==> config.mk <==
export PLATFORM = ihp-sg13g2
export DESIGN_NAME = uart_tx_sched
export DESIGN_NICKNAME = d
export VERILOG_FILES = /design/src/rtl/uart_pkg.sv /design/src/rtl/rr_arbiter.sv /design/src/rtl/uart_tx_sched.sv
export SDC_FILE = /design/constraint.sdc
export NUM_CORES = 1
export LEC_CHECK = 0
export BUFFER_PORTS_ARGS = -buffer_cell sg13g2_buf_2
export CORE_ASPECT_RATIO = 1.5
export CORE_MARGIN = 20
export CORE_UTILIZATION = 35
export CTS_BUF_LIST = sg13g2_buf_4
export CTS_CLUSTER_SIZE = 5
export DETAILED_ROUTE_END_ITERATION = 10
export GPL_TIMING_DRIVEN = 0
export PLACE_DENSITY = 0.68
export SKIP_LAST_GASP = 1
export SLEW_MARGIN = 15
export SYNTH_ARGS = -nofsm -noshare
export SYNTH_HDL_FRONTEND = slang
export SYNTH_SLANG_ARGS = --single-unit
==> constraint.sdc <==
create_clock -name clk -period 2.2 [get_ports clk]
set_input_delay 0 -clock clk [delete_from_list [all_inputs] [get_ports clk]]
set_output_delay 0 -clock clk [all_outputs]
set_load 0.03 [all_outputs]
==> src/rtl/uart_pkg.sv <==
// Shared types and constants for the UART transmit scheduler.
package uart_pkg;

    typedef enum logic [1:0] {
        ARB    = 2'd0,
        LAUNCH = 2'd1,
        WAIT   = 2'd2
    } state_e;

    localparam int unsigned UART_DATA_W      = 8;
    localparam int unsigned UART_FRAME_TICKS = 10;

endpackage

==> src/rtl/rr_arbiter.sv <==
// Combinational round-robin picker: the first requester after last_grant_i
// (wrapping) wins.
module rr_arbiter #(
    parameter int unsigned N_REQ = 4,
    parameter int unsigned IDW   = 2
) (
    input  logic [N_REQ-1:0] req_i,
    input  logic [IDW-1:0]   last_grant_i,
    output logic [N_REQ-1:0] grant_o,
    output logic [IDW-1:0]   grant_idx_o,
    output logic             any_grant_o
);

    int unsigned cand;

    always_comb begin
        grant_o     = '0;
        grant_idx_o = '0;
        any_grant_o = 1'b0;
        cand        = 0;
        for (int unsigned k = 1; k <= N_REQ; k++) begin
            cand = (32'(last_grant_i) + k) % N_REQ;
            if (!any_grant_o && req_i[IDW'(cand)]) begin
                any_grant_o              = 1'b1;
                grant_o[IDW'(cand)]      = 1'b1;
                grant_idx_o              = IDW'(cand);
            end
        end
    end

endmodule

==> src/rtl/uart_tx_sched.sv <==
// Shares one uart_tx among N_REQ byte requesters: round-robin arbitration,
// burst locking, launch on baud_tick and a watchdog on tx_done.
module uart_tx_sched
    import uart_pkg::*;
#(
    parameter int unsigned N_REQ         = 4,
    parameter int unsigned TIMEOUT_TICKS = 16,
    parameter int unsigned IDW           = 2
) (
    input  logic                         clk,
    input  logic                         rst,
    input  logic                         baud_tick,
    input  logic [N_REQ-1:0]             req_valid,
    input  logic [UART_DATA_W*N_REQ-1:0] req_data,
    input  logic [N_REQ-1:0]             req_last,
    output logic [N_REQ-1:0]             req_ready,
    output logic                         tx_start,
    output logic [UART_DATA_W-1:0]       tx_data,
    input  logic                         tx_done,
    output logic [IDW-1:0]               grant_id,
    output logic                         busy,
    output logic                         timeout_err
);

    localparam int unsigned CNT_W = $clog2(TIMEOUT_TICKS + 1);

    state_e                 state_q;
    logic [IDW-1:0]         last_grant_q;
    logic [IDW-1:0]         grant_id_q;
    logic                   lock_q;
    logic                   last_latched_q;
    logic [CNT_W-1:0]       tick_cnt_q;
    logic                   tx_start_q;
    logic [UART_DATA_W-1:0] tx_data_q;
    logic                   busy_q;
    logic                   timeout_err_q;

    logic [N_REQ-1:0]       rr_grant_c;
    logic [IDW-1:0]         rr_idx_c;
    logic                   rr_any_c;
    logic                   lock_hit_c;
    logic                   win_any_c;
    logic [IDW-1:0]         win_idx_c;
    logic [N_REQ-1:0]       win_oh_c;
    logic [UART_DATA_W-1:0] win_data_c;

    rr_arbiter #(
        .N_REQ (N_REQ),
        .IDW   (IDW)
    ) u_rr_arbiter (
        .req_i        (req_valid),
        .last_grant_i (last_grant_q),
        .grant_o      (rr_grant_c),
        .grant_idx_o  (rr_idx_c),
        .any_grant_o  (rr_any_c)
    );

    // A locked owner that is still valid bypasses the round-robin pick.
    assign lock_hit_c = lock_q && req_valid[grant_id_q];
    assign win_any_c  = lock_hit_c || rr_any_c;
    assign win_idx_c  = lock_hit_c ? grant_id_q : rr_idx_c;
    assign win_oh_c   = lock_hit_c ? (N_REQ'(1) << grant_id_q) : rr_grant_c;
    assign req_ready  = (state_q == ARB) ? win_oh_c : '0;

    always_comb begin
        win_data_c = '0;
        for (int unsigned i = 0; i < N_REQ; i++) begin
            if (win_idx_c == IDW'(i)) begin
                win_data_c = req_data[UART_DATA_W*i +: UART_DATA_W];
            end
        end
    end

    always_ff @(posedge clk) begin
        if (rst) begin
            state_q        <= ARB;
            last_grant_q   <= IDW'(N_REQ - 1);
            grant_id_q     <= '0;
            lock_q         <= 1'b0;
            last_latched_q <= 1'b0;
            tick_cnt_q     <= '0;
            tx_start_q     <= 1'b0;
            tx_data_q      <= '0;
            busy_q         <= 1'b0;
            timeout_err_q  <= 1'b0;
        end else begin
            timeout_err_q <= 1'b0;
            case (state_q)
                ARB: begin
                    if (lock_q && !req_valid[grant_id_q]) begin
                        lock_q <= 1'b0;
                    end
                    if (win_any_c) begin
                        tx_data_q      <= win_data_c;
                        grant_id_q     <= win_idx_c;
                        last_latched_q <= req_last[win_idx_c];
                        tx_start_q     <= 1'b1;
                        busy_q         <= 1'b1;
                        state_q        <= LAUNCH;
                    end
                end
                LAUNCH: begin
                    if (baud_tick) begin
                        tx_start_q <= 1'b0;
                        tick_cnt_q <= '0;
                        state_q    <= WAIT;
                    end
                end
                WAIT: begin
                    // tx_done has priority over a watchdog expiry in the same cycle.
                    if (tx_done) begin
                        last_grant_q <= grant_id_q;
                        lock_q       <= ~last_latched_q;
                        busy_q       <= 1'b0;
                        state_q      <= ARB;
                    end else if (baud_tick && tick_cnt_q == CNT_W'(TIMEOUT_TICKS - 1)) begin
                        timeout_err_q <= 1'b1;
                        last_grant_q  <= grant_id_q;
                        lock_q        <= 1'b0;
                        busy_q        <= 1'b0;
                        state_q       <= ARB;
                    end else if (baud_tick) begin
                        tick_cnt_q <= tick_cnt_q + CNT_W'(1);
                    end
                end
                default: state_q <= ARB;
            endcase
        end
    end

    assign tx_start    = tx_start_q;
    assign tx_data     = tx_data_q;
    assign grant_id    = grant_id_q;
    assign busy        = busy_q;
    assign timeout_err = timeout_err_q;

endmodule

After elaboration in Yosys (flattened, before gate mapping)

Index checks and enable logic that the tools add are counted.

Logic and storage cells: 134
Bits in registers: 24
Bits of input ports: 44

Reductions and logical operators: 29
Mux-type cells: 61
Bitwise logic cells: 5
Order comparisons: 10
Equality and inequality tests: 13
$add $sub $neg: 5
Shifts and indexed selects: 1

Operators with widths:

| kind                  | number |
|---|---|
| $mux W8               | 4 |
| $mux W4               | 6 |
| $mux W2               | 11 |
| $mux W1               | 21 |
| $mux W5               | 4 |
| $lt A2 B3 Y1 const B  | 6 |
| $bmux W1 S2           | 6 |
| $or A4 B4 Y4          | 3 |
| $reduce_and A3 Y1     | 4 |
| $logic_and A1 B1 Y1   | 10 |
| $ne A2 B2 Y1 const B  | 5 |
| $pmux W5 S2           | 1 |
| $demux W1 S2          | 4 |
| $ge A2 B1 Y1 const B  | 4 |
| $reduce_bool A2 Y1    | 4 |
| $eq A2 B2 Y1 const B  | 3 |
| $pmux W1 S2           | 3 |
| $pmux W2 S3           | 1 |
| $add A5 B1 Y5 const B | 1 |
| $eq A5 B4 Y1 const B  | 1 |
| $reduce_and A5 Y1     | 1 |
| $add A2 B1 Y2 const B | 2 |
| $add A2 B2 Y2 const B | 2 |
| $eq A2 B1 Y1 const B  | 2 |
| other kinds (9)       | 15 |

Logic depth before layout (Yosys ltp)

Gate-level depths: netlist (run 1).

Depth after elaboration: 19
Gate-level depth with buffers: 9
Mapped depth without buffers: 6

Hierarchy

From an unflattened synthesis (run 1), not the netlist that was laid out.

Cell total of the unflattened synthesis: 268
Area total of the unflattened synthesis: 3506.9 µm²

By module, submodules not included:

| module        | area an instance (µm²) | times used | cells an instance | seq. area each (µm²) |
|---|---|---|---|---|
| uart_tx_sched | 3164.0                 | 1          | 231               | 1175.7 |
| rr_arbiter    | 342.9                  | 1          | 37                | 0.0 |

Worst setup path before layout (run 1)

Ideal clock, no wire load.

Path kind: register to register
From: register grant_id_q[0] (netlist: grant_id[0])
To: register tx_data_q[1] (netlist: tx_data[1])
Arrival time: 1.388 ns
Path slack: 0.693 ns
Stages on the path, launching flop included: 10
Path buffers: 3
Clock period less this slack: 1.507 ns
Cells stage by stage: dfrbpq_1 -> mux2_1 -> and2_1 -> buf_4 -> or2_1 -> mux2_1 -> buf_4 -> buf_8 -> mux2_1 -> a21o_1

Longest elaborated chain between the ends: 9
Elaborated cells on any way between the ends: 14
Those cells by class: eq/ne (3); mux (7); reduce/logical (4)

RTL lines:

| what                          | line                | text |
|---|---|---|
| start, declared               | uart_tx_sched.sv:29 | `logic [IDW-1:0] grant_id_q;` |
| start signal, assigned        | uart_tx_sched.sv:95 | `grant_id_q <= win_idx_c;` |
| $bmux W1 S2                   | uart_tx_sched.sv:59 | `assign lock_hit_c = lock_q && req_valid[grant_id_q];` |
| $mux W1 (implied by the code) | uart_tx_sched.sv:59 |  |
| $logic_and A1 B1 Y1           | uart_tx_sched.sv:59 |  |
| $mux W2                       | uart_tx_sched.sv:61 | `assign win_idx_c = lock_hit_c ? grant_id_q : rr_idx_c;` |
| $logic_not A2 Y1              | uart_tx_sched.sv:68 | `if (win_idx_c == IDW'(i)) begin` |
| $mux W8 (4 in series)         | uart_tx_sched.sv:68 |  |
| end signal, assigned          | uart_tx_sched.sv:94 | `tx_data_q <= win_data_c;` |
| end, declared                 | uart_tx_sched.sv:34 | `logic [UART_DATA_W-1:0] tx_data_q;` |

Parallel ways exist; a longest one is shown, timed or not. The select of a mux whose other input is x is not followed.
A chain may end at the register's enable or synchronous reset.

Worst setup path after layout (run 1)

From: register grant_id_q[0] (netlist: grant_id[0])
To: output port req_ready[1]

Longest elaborated chain between the ends: 5
Elaborated cells on any way between the ends: 6
Those cells by class: shift (1); mux (4); reduce/logical (1)

RTL lines:

| what                          | line                | text |
|---|---|---|
| $bmux W1 S2                   | uart_tx_sched.sv:59 |  |
| $mux W1 (implied by the code) | uart_tx_sched.sv:59 |  |
| $logic_and A1 B1 Y1           | uart_tx_sched.sv:59 |  |
| $mux W4 (*)                   | uart_tx_sched.sv:62 | `assign win_oh_c = lock_hit_c ? (N_REQ'(1) << grant_id_q) : rr_grant_c;` |
| $mux W4 (*)                   | uart_tx_sched.sv:63 | `assign req_ready = (state_q == ARB) ? win_oh_c : '0;` |
| end, declared                 | uart_tx_sched.sv:16 | `output logic [N_REQ-1:0] req_ready,` |

Every way passes the cells marked *; elsewhere a longest branch is shown, timed or not. The select of a mux whose other input is x is not followed.

==> impl_summary.log, run 1 <==
[metrics] CP Data Required Time: between 2 and 2.5 ns
[metrics] number of H-tree levels: 2
[metrics] top achievable clock speed: 505 MHz
[metrics] count of pins over their slew limit: 0
[metrics] setup slack after placement: around 0.26 ns
[metrics] Tightest Pin Transition: roughly 0.37 ns
[metrics] layout-stage area growth over the synthesis result: 27.2%
[metrics] number of buffers created by CTS: 5
[metrics] Clk Tree Root Cell: sg13g2_buf_4
[metrics] quantity of hold-fixing buffers added after cts: 1
[metrics] first drt pass iteration count: 4
[metrics] Sum Neg Setup Slack: 0 ns
[metrics] number of max-fanout violations in the final report: 0
[metrics] maximum number of pins on one net before global-route repair: 9
[metrics] top cells by area in the synthesized netlist: sg13g2_dfrbpq_1 (36%), sg13g2_a21oi_1 (7.0%), sg13g2_mux4_1 (5.9%)
[metrics] mean instance size in the synthesized netlist: 14.2 um^2
[metrics] Comb pwr share: between 20% and 30%
[metrics] NetSw: ~240 uW
[metrics] endpoint class of the critical path: output port
[metrics] final hold viol count: 0
[metrics] most common cell after layout, fill and taps aside: sg13g2_buf_2
[metrics] vias in the first global route: approximately 1.9k
[metrics] share of layout cells above drive strength 1: a little over a fifth
[metrics] stage delay of the slowest cell on the critical path: just under 0.3 ns
[metrics] Reg-to-Reg Start: grant_id[0]
[metrics] DRC violation count after routing: 0
[metrics] wire length of the first global-routing pass: approximately 12000 um
[metrics] CTS resizes: 0
[metrics] commonest non-fill, non-tap cells in the layout: sg13g2_buf_2 (61), sg13g2_a21oi_1 (25), sg13g2_dfrbpq_1 (24), sg13g2_tiehi (24), sg13g2_inv_1 (23)
[metrics] final net count: 376
[metrics] CTS tree: done
[metrics] fraction of post-synthesis cell area in the top cell type by area: 36.1%
[metrics] Internal: 823 uW
[metrics] Synth Cell Area: approximately 3300 um^2
[metrics] Die Height: 158 um
[metrics] clock slew at the register clock pins of the worst setup and hold paths: about 0.040 ns
[metrics] Seq pwr share: ~60%
[metrics] hold wc startpoint: baud_tick
[metrics] final setup violation count: 0
[metrics] total power: ~1100 uW
[metrics] total half-perimeter wirelength after legalization and detailed placement: between 6000 and 7000 um
[metrics] Switching Fraction: 22.4%
[metrics] Final min period: around 2.0 ns
[metrics] total number of vias: 1930
[metrics] worst setup path category: reg -> out
[metrics] average vias per placed instance: a little under 6
[metrics] startpoint class of the critical path: flop
[metrics] number of tap cells inserted: 0
[metrics] max-capacitance violation count: 0
[metrics] Max FO, Critical Path: 8
[metrics] slowest CP cell: sg13g2_dfrbpq_1
[metrics] top_reg_cell synth: sg13g2_dfrbpq_1
[metrics] antenna violations before repair: 0
[metrics] Worst Slack Setup Final: between 0.2 and 0.25 ns
[metrics] routed length per placed instance: approximately 24 um
[metrics] worst supply voltage drop on vdd: between 0.7 and 0.8 mV
[metrics] cell accounting for the most synthesized area: sg13g2_dfrbpq_1
[metrics] clock skew: between 0.003 and 0.004 ns
[metrics] series of cell instances along the critical path: mux2_1 -> and2_1 -> buf_4 -> buf_1 -> or2_1 -> mux2_1 -> buf_4 -> buf_8 -> buf_1 -> and3_1 -> buf_2
[metrics] #FFs+latches synth: 24
[metrics] number of unique standard cell types used by synthesis: 30
[metrics] Cell Count, Final, Fillers Out: 330
[metrics] row cnt: 30
[metrics] clock latency reported for the late side of the worst-skew pair: about 0.19 ns
[metrics] placeable core area: between 8000 and 9000 um^2
[metrics] P per Cell Area: roughly 260 nW/um^2
[metrics] maximum clock path buffer count: 2
[metrics] wire length reported by the detailed router: 7810 um
[metrics] overall fraction of global-route tracks in use: under 10%
[metrics] number of cells after detailed placement: approximately 320
[metrics] total congestion overflow after global routing: 0
[metrics] category of cells accounting for the largest share of critical-path delay: buffers and inverters
[metrics] final antenna-violating net count: 0
[metrics] I/O pin cnt: 61
[metrics] Slew HR: 85.2%
[metrics] number of buffers and inverters on the critical path: 6
[metrics] class of the most critical hold timing path: in -> reg
[metrics] Inserted Diodes: 0
[metrics] # Post-CTS Setup Buffers: 0
[metrics] standby leakage power: just over 0.3 uW
[metrics] effective utilization at floorplan: ~37%
[metrics] share of the clock period used by the worst path: about nine tenths
[metrics] share of power burned in the clock network: between 15 and 20%
[metrics] status: finished clean
[metrics] RePlAce Congestion: 0.530
[metrics] CP Data Arrival Time: slightly below 2 ns
[metrics] area of the die: between 15000 and 20000 um^2
[metrics] Gate Count Post-Synth: 229
[metrics] horizontal extent of the die: about 120 um
[metrics] sinks on the clock net: 24
[metrics] part of the Yosys area used for sequential elements: approximately 36%
[metrics] violation count after the first detailed-routing iteration: 99
[metrics] RSZ-0062 raised after global routing: false
[metrics] Synth warnings: 1
[metrics] number of buffers inserted by port buffering: 59
[metrics] crit path launch: grant_id[0]
[power groups by stage]
| stage | Combinational (uW) | Sequential (uW) | Clock [uW] |
|---|---|---|---|
| 2_1_floorplan | 137 | 665 | 0 |
| 3_3_place_gp | 240 | 645 | 0 |
| 3_5_place_dp | 248 | 645 | 0 |
| 4_1_cts | 250 | 638 | 183 |
| 5_1_grt | 271 | 640 | 198 |
| 6_report | 250 | 638 | 173 |
[cells by family after synthesis]
family | count (synthesis) | share of synthesized area [%]
buf+inv | 37 | 8.26
flops | 24 | 36.1
compound gates | 63 | 19.2
simple gates | 90 | 25.3
other cells | 1 | 0.223
mux | 14 | 10.9
[cell usage after synthesis (3+ instances only)]
library cell / count
sg13g2_a21oi_1: 25
sg13g2_dfrbpq_1: 24
sg13g2_inv_1: 23
sg13g2_o21ai_1: 20
sg13g2_nor3_1: 14
sg13g2_nand2_1: 13
sg13g2_nor2_1: 13
sg13g2_nand3_1: 10
sg13g2_a21o_1: 9
sg13g2_mux2_1: 9
sg13g2_a22oi_1: 8
sg13g2_buf_1: 8
sg13g2_nand4_1: 8
sg13g2_nor2b_1: 7
sg13g2_nand2b_1: 6
sg13g2_mux4_1: 5
sg13g2_or2_1: 5
sg13g2_and2_1: 4
sg13g2_buf_4: 3
sg13g2_or4_1: 3
[layer usage]
layer | vias up | wire (um) | track usage (%)
Metal1 | 1020 | - | -
Metal2 | 870 | 4520 | 16.4
Metal3 | 40 | 3060 | 7.70
Metal4 | 0 | 227 | 0.0260
Metal5 | - | 0 | 0
[state kept, by name, indices dropped and copies added (netlist names)]
register and count:
busy 1, grant_id 2, last_grant_q 2, last_latched_q 1, lock_q 1, state_q 2, tick_cnt_q 5, timeout_err 1
tx_data 8, tx_start 1
[cell type report]
cell class | instances | area [um^2]
sequential | 24 | 1180
clock buffer | 5 | 72.6
tie | 24 | 174
fill | 561 | 4730
buffer | 14 | 143
timing repair buffer | 73 | 646
inverter | 23 | 125
multi-input combinational | 167 | 1800
[worst paths after layout]
check	cells past startpoint	endpoint	slack [ns]
setup / recovery	11	req_ready[1]	0.22
hold / removal	3	state_q[1]	0.04
setup reg to reg	11	tx_data[4]	0.25
hold reg to reg	2	tick_cnt_q[4]	0.29
[metrics by stage]
step	hold slack, ns	area (um^2)	util (%)
5_1_grt	0.0546	4140	46.6
3_5_place_dp	0.173	4050	45.6
3_3_place_gp	0.171	3960	44.6
4_1_cts	0.0330	4140	46.6
6_report	0.0418	4140	46.6
2_1_floorplan	0.0607	3420	-
[worst reg2reg max path: cells and delay by family (launching register included)]
| kind | cells | stage delay [ns] |
|---|---|---|
| buf+inv | 5 | 0.62 |
| mux | 3 | 0.58 |
| flops | 1 | 0.29 |
| simple gates | 2 | 0.24 |
| compound gates | 1 | 0.11 |
(Power assumes the default switching activity.)
==> inputs of run 2 (changes only) <==
- PLACE_DENSITY: 0.68 -> 0.66
==> impl_summary.log, run 2 (synthesis gave the netlist of run 1 again) <==
[metrics] antenna violations before repair: 0 (unchanged)
[metrics] count of pins over their slew limit: 0 (unchanged)
[metrics] Metal3 routed WL: 3060 um (about the same)
[metrics] effective utilization at floorplan: 36.7% (unchanged)
[metrics] wire length reported by the detailed router: 7730 um (was 7810 um)
[metrics] length of routed Metal4 wiring: 237 um (was 227 um)
[metrics] RSZ-0062 raised after global routing: false (unchanged)
[metrics] Max FO, Critical Path: 8 (unchanged)
[metrics] Final min period: 1.99 ns (was 1.98 ns)
[metrics] final setup violation count: 0 (unchanged)
[metrics] maximum number of pins on one net before global-route repair: 9 (unchanged)
[metrics] number of cells after detailed placement: 324 (unchanged)
[metrics] Highest Signal Layer: Metal4 (unchanged)
[metrics] wire length of the first global-routing pass: 11600 um (was 11900 um)
[metrics] class of the most critical hold timing path: in -> reg (unchanged)
[metrics] startpoint class of the critical path: flop (unchanged)
[metrics] number of max-fanout violations in the final report: 0 (unchanged)
[metrics] total half-perimeter wirelength after legalization and detailed placement: 6340 um (was 6490 um)
[metrics] RePlAce Congestion: 0.529 (was 0.530)
[metrics] sinks on the clock net: 24 (unchanged)
[metrics] total congestion overflow after global routing: 0 (unchanged)
[metrics] Sum Neg Setup Slack: 0 ns (unchanged)
[metrics] Clk Tree Root Cell: sg13g2_buf_4 (unchanged)
[metrics] clock skew: 0.00188 ns (was 0.00343 ns)
[metrics] max FFs per register: 8 (unchanged)
[metrics] P per Cell Area: 256 nW/um^2 (about the same)
[metrics] share of layout cells above drive strength 1: 21.8% (unchanged)
[metrics] worst supply voltage drop on vdd: 1.38 mV (was 0.784 mV)
[metrics] Worst Slack Setup Final: 0.205 ns (was 0.218 ns)
[metrics] CP Data Arrival Time: 1.99 ns (was 1.98 ns)
[metrics] endpoint class of the critical path: output port (unchanged)
[metrics] commonest non-fill, non-tap cells in the layout: sg13g2_buf_2 (61), sg13g2_a21oi_1 (25), sg13g2_dfrbpq_1 (24), sg13g2_tiehi (24), sg13g2_inv_1 (23) (unchanged)
[metrics] first drt pass iteration count: 4 (unchanged)
[metrics] total number of vias: 1894 (was 1930)
[metrics] Inserted Diodes: 0 (unchanged)
[metrics] final net count: 376 (unchanged)
[metrics] number of tap cells inserted: 0 (unchanged)
[metrics] Slew HR: 84.3% (was 85.2%)
[metrics] placeable core area: 8870 um^2 (unchanged)
[metrics] clock latency reported for the late side of the worst-skew pair: 0.19 ns (about the same)
[metrics] average vias per placed instance: 5.74 (was 5.85)
[metrics] final antenna-violating net count: 0 (unchanged)
[metrics] maximum clock path buffer count: 2 (unchanged)
[metrics] I/O pin cnt: 61 (unchanged)
[metrics] total power: 1060 uW (about the same)
[metrics] max-capacitance violation count: 0 (unchanged)
[metrics] top achievable clock speed: 501 MHz (was 505 MHz)
[metrics] setup slack after placement: 0.229 ns (was 0.258 ns)
[metrics] share of the clock period used by the worst path: 90.7% (was 90.1%)
[metrics] status: finished clean (unchanged)
[metrics] CP Data Required Time: 2.20 ns (about the same)
[metrics] Metal2 WL: 4440 um (was 4520 um)
[metrics] overall fraction of global-route tracks in use: 5.60% (was 5.73%)
[metrics] number of buffers inserted by port buffering: 59 (unchanged)
[metrics] violation count after the first detailed-routing iteration: 95 (was 99)
[metrics] row cnt: 30 (unchanged)
[metrics] routed length per placed instance: 23.4 um (was 23.7 um)
[metrics] CTS resizes: 0 (unchanged)
[metrics] Die Height: 158 um (unchanged)
[metrics] Cell Count, Final, Fillers Out: 330 (unchanged)
[metrics] most common cell after layout, fill and taps aside: sg13g2_buf_2 (unchanged)
[metrics] area of the die: 18800 um^2 (unchanged)
[metrics] vias in the first global route: 1902 (was 1896)
[metrics] number of buffers created by CTS: 5 (unchanged)
[metrics] CTS tree: done (unchanged)
[metrics] clock slew at the register clock pins of the worst setup and hold paths: 0.04 ns (about the same)
[metrics] utilization after layout: 46.6% (unchanged)
[metrics] final hold viol count: 0 (unchanged)
[metrics] worst setup path category: reg -> out (unchanged)
[metrics] standby leakage power: 0.306 uW (was 0.311 uW)
[metrics] horizontal extent of the die: 119 um (unchanged)
[metrics] number of H-tree levels: 2 (unchanged)
[metrics] layout-stage area growth over the synthesis result: 27.2% (unchanged)
[metrics] Tightest Pin Transition: 0.394 ns (was 0.372 ns)
[metrics] DRC violation count after routing: 0 (unchanged)
[run 2: repair_timing]
| action | CTS | global route |
|---|---|---|
| setup buffers | 0 | 0 |
| hold buffers | 1 | 0 |
| endpoints found under the hold margin | 1 | 0 |
[run 2: worst max-delay path: stages (launching register included)]
cell             delay (ns)
sg13g2_dfrbpq_1        0.28
sg13g2_mux2_1          0.22
sg13g2_and2_1          0.08
sg13g2_buf_4           0.08
sg13g2_buf_1           0.15
sg13g2_or2_1           0.16
sg13g2_mux2_1          0.15
sg13g2_buf_4           0.12
sg13g2_buf_8           0.08
sg13g2_buf_1           0.19
sg13g2_and3_1          0.16
sg13g2_buf_2           0.12
[run 2: where the power goes]
part           internal, uW  switching, uW  total, uW
logic                   116            135        250
registers               624           13.4        637
clock network          83.8           88.3        172
total                   823            236       1060
[run 2: worst paths after layout]
path              cells after the start             end           from  slack, ns
hold reg to reg                       2   tick_cnt_q[4]  tick_cnt_q[4]       0.28
setup reg to reg                     11  last_latched_q    grant_id[0]       0.24
hold / removal                        3      state_q[1]      baud_tick       0.05
setup / recovery                     11    req_ready[1]    grant_id[0]       0.21
[run 2: layer usage]
| metal | vias up | global-route usage, % |
|---|---|---|
| Metal5 | - | 0 |
| Metal4 | 0 | 0 |
| Metal3 | 37 | 7.89 |
| Metal2 | 842 | 15.6 |
| Metal1 | 1015 | - |
[run 2: through the flow]
step / area, um^2 / hold slack, ns
floorplan: 3420 / 0.0607
global placement: 3960 / 0.170
detailed placement: 4050 / 0.173
finish: 4140 / 0.0452
global route: 4140 / 0.0565
CTS: 4140 / 0.0356
[run 2: area by class of cell]
class / count / area, um^2
plain buffers: 14 / 143
clock buffers: 5 / 72.6
fillers: 592 / 4730
inverters: 23 / 125
multi-input cells: 167 / 1800
flip-flops and latches: 24 / 1180
tie cells: 24 / 174
repair buffers: 73 / 646
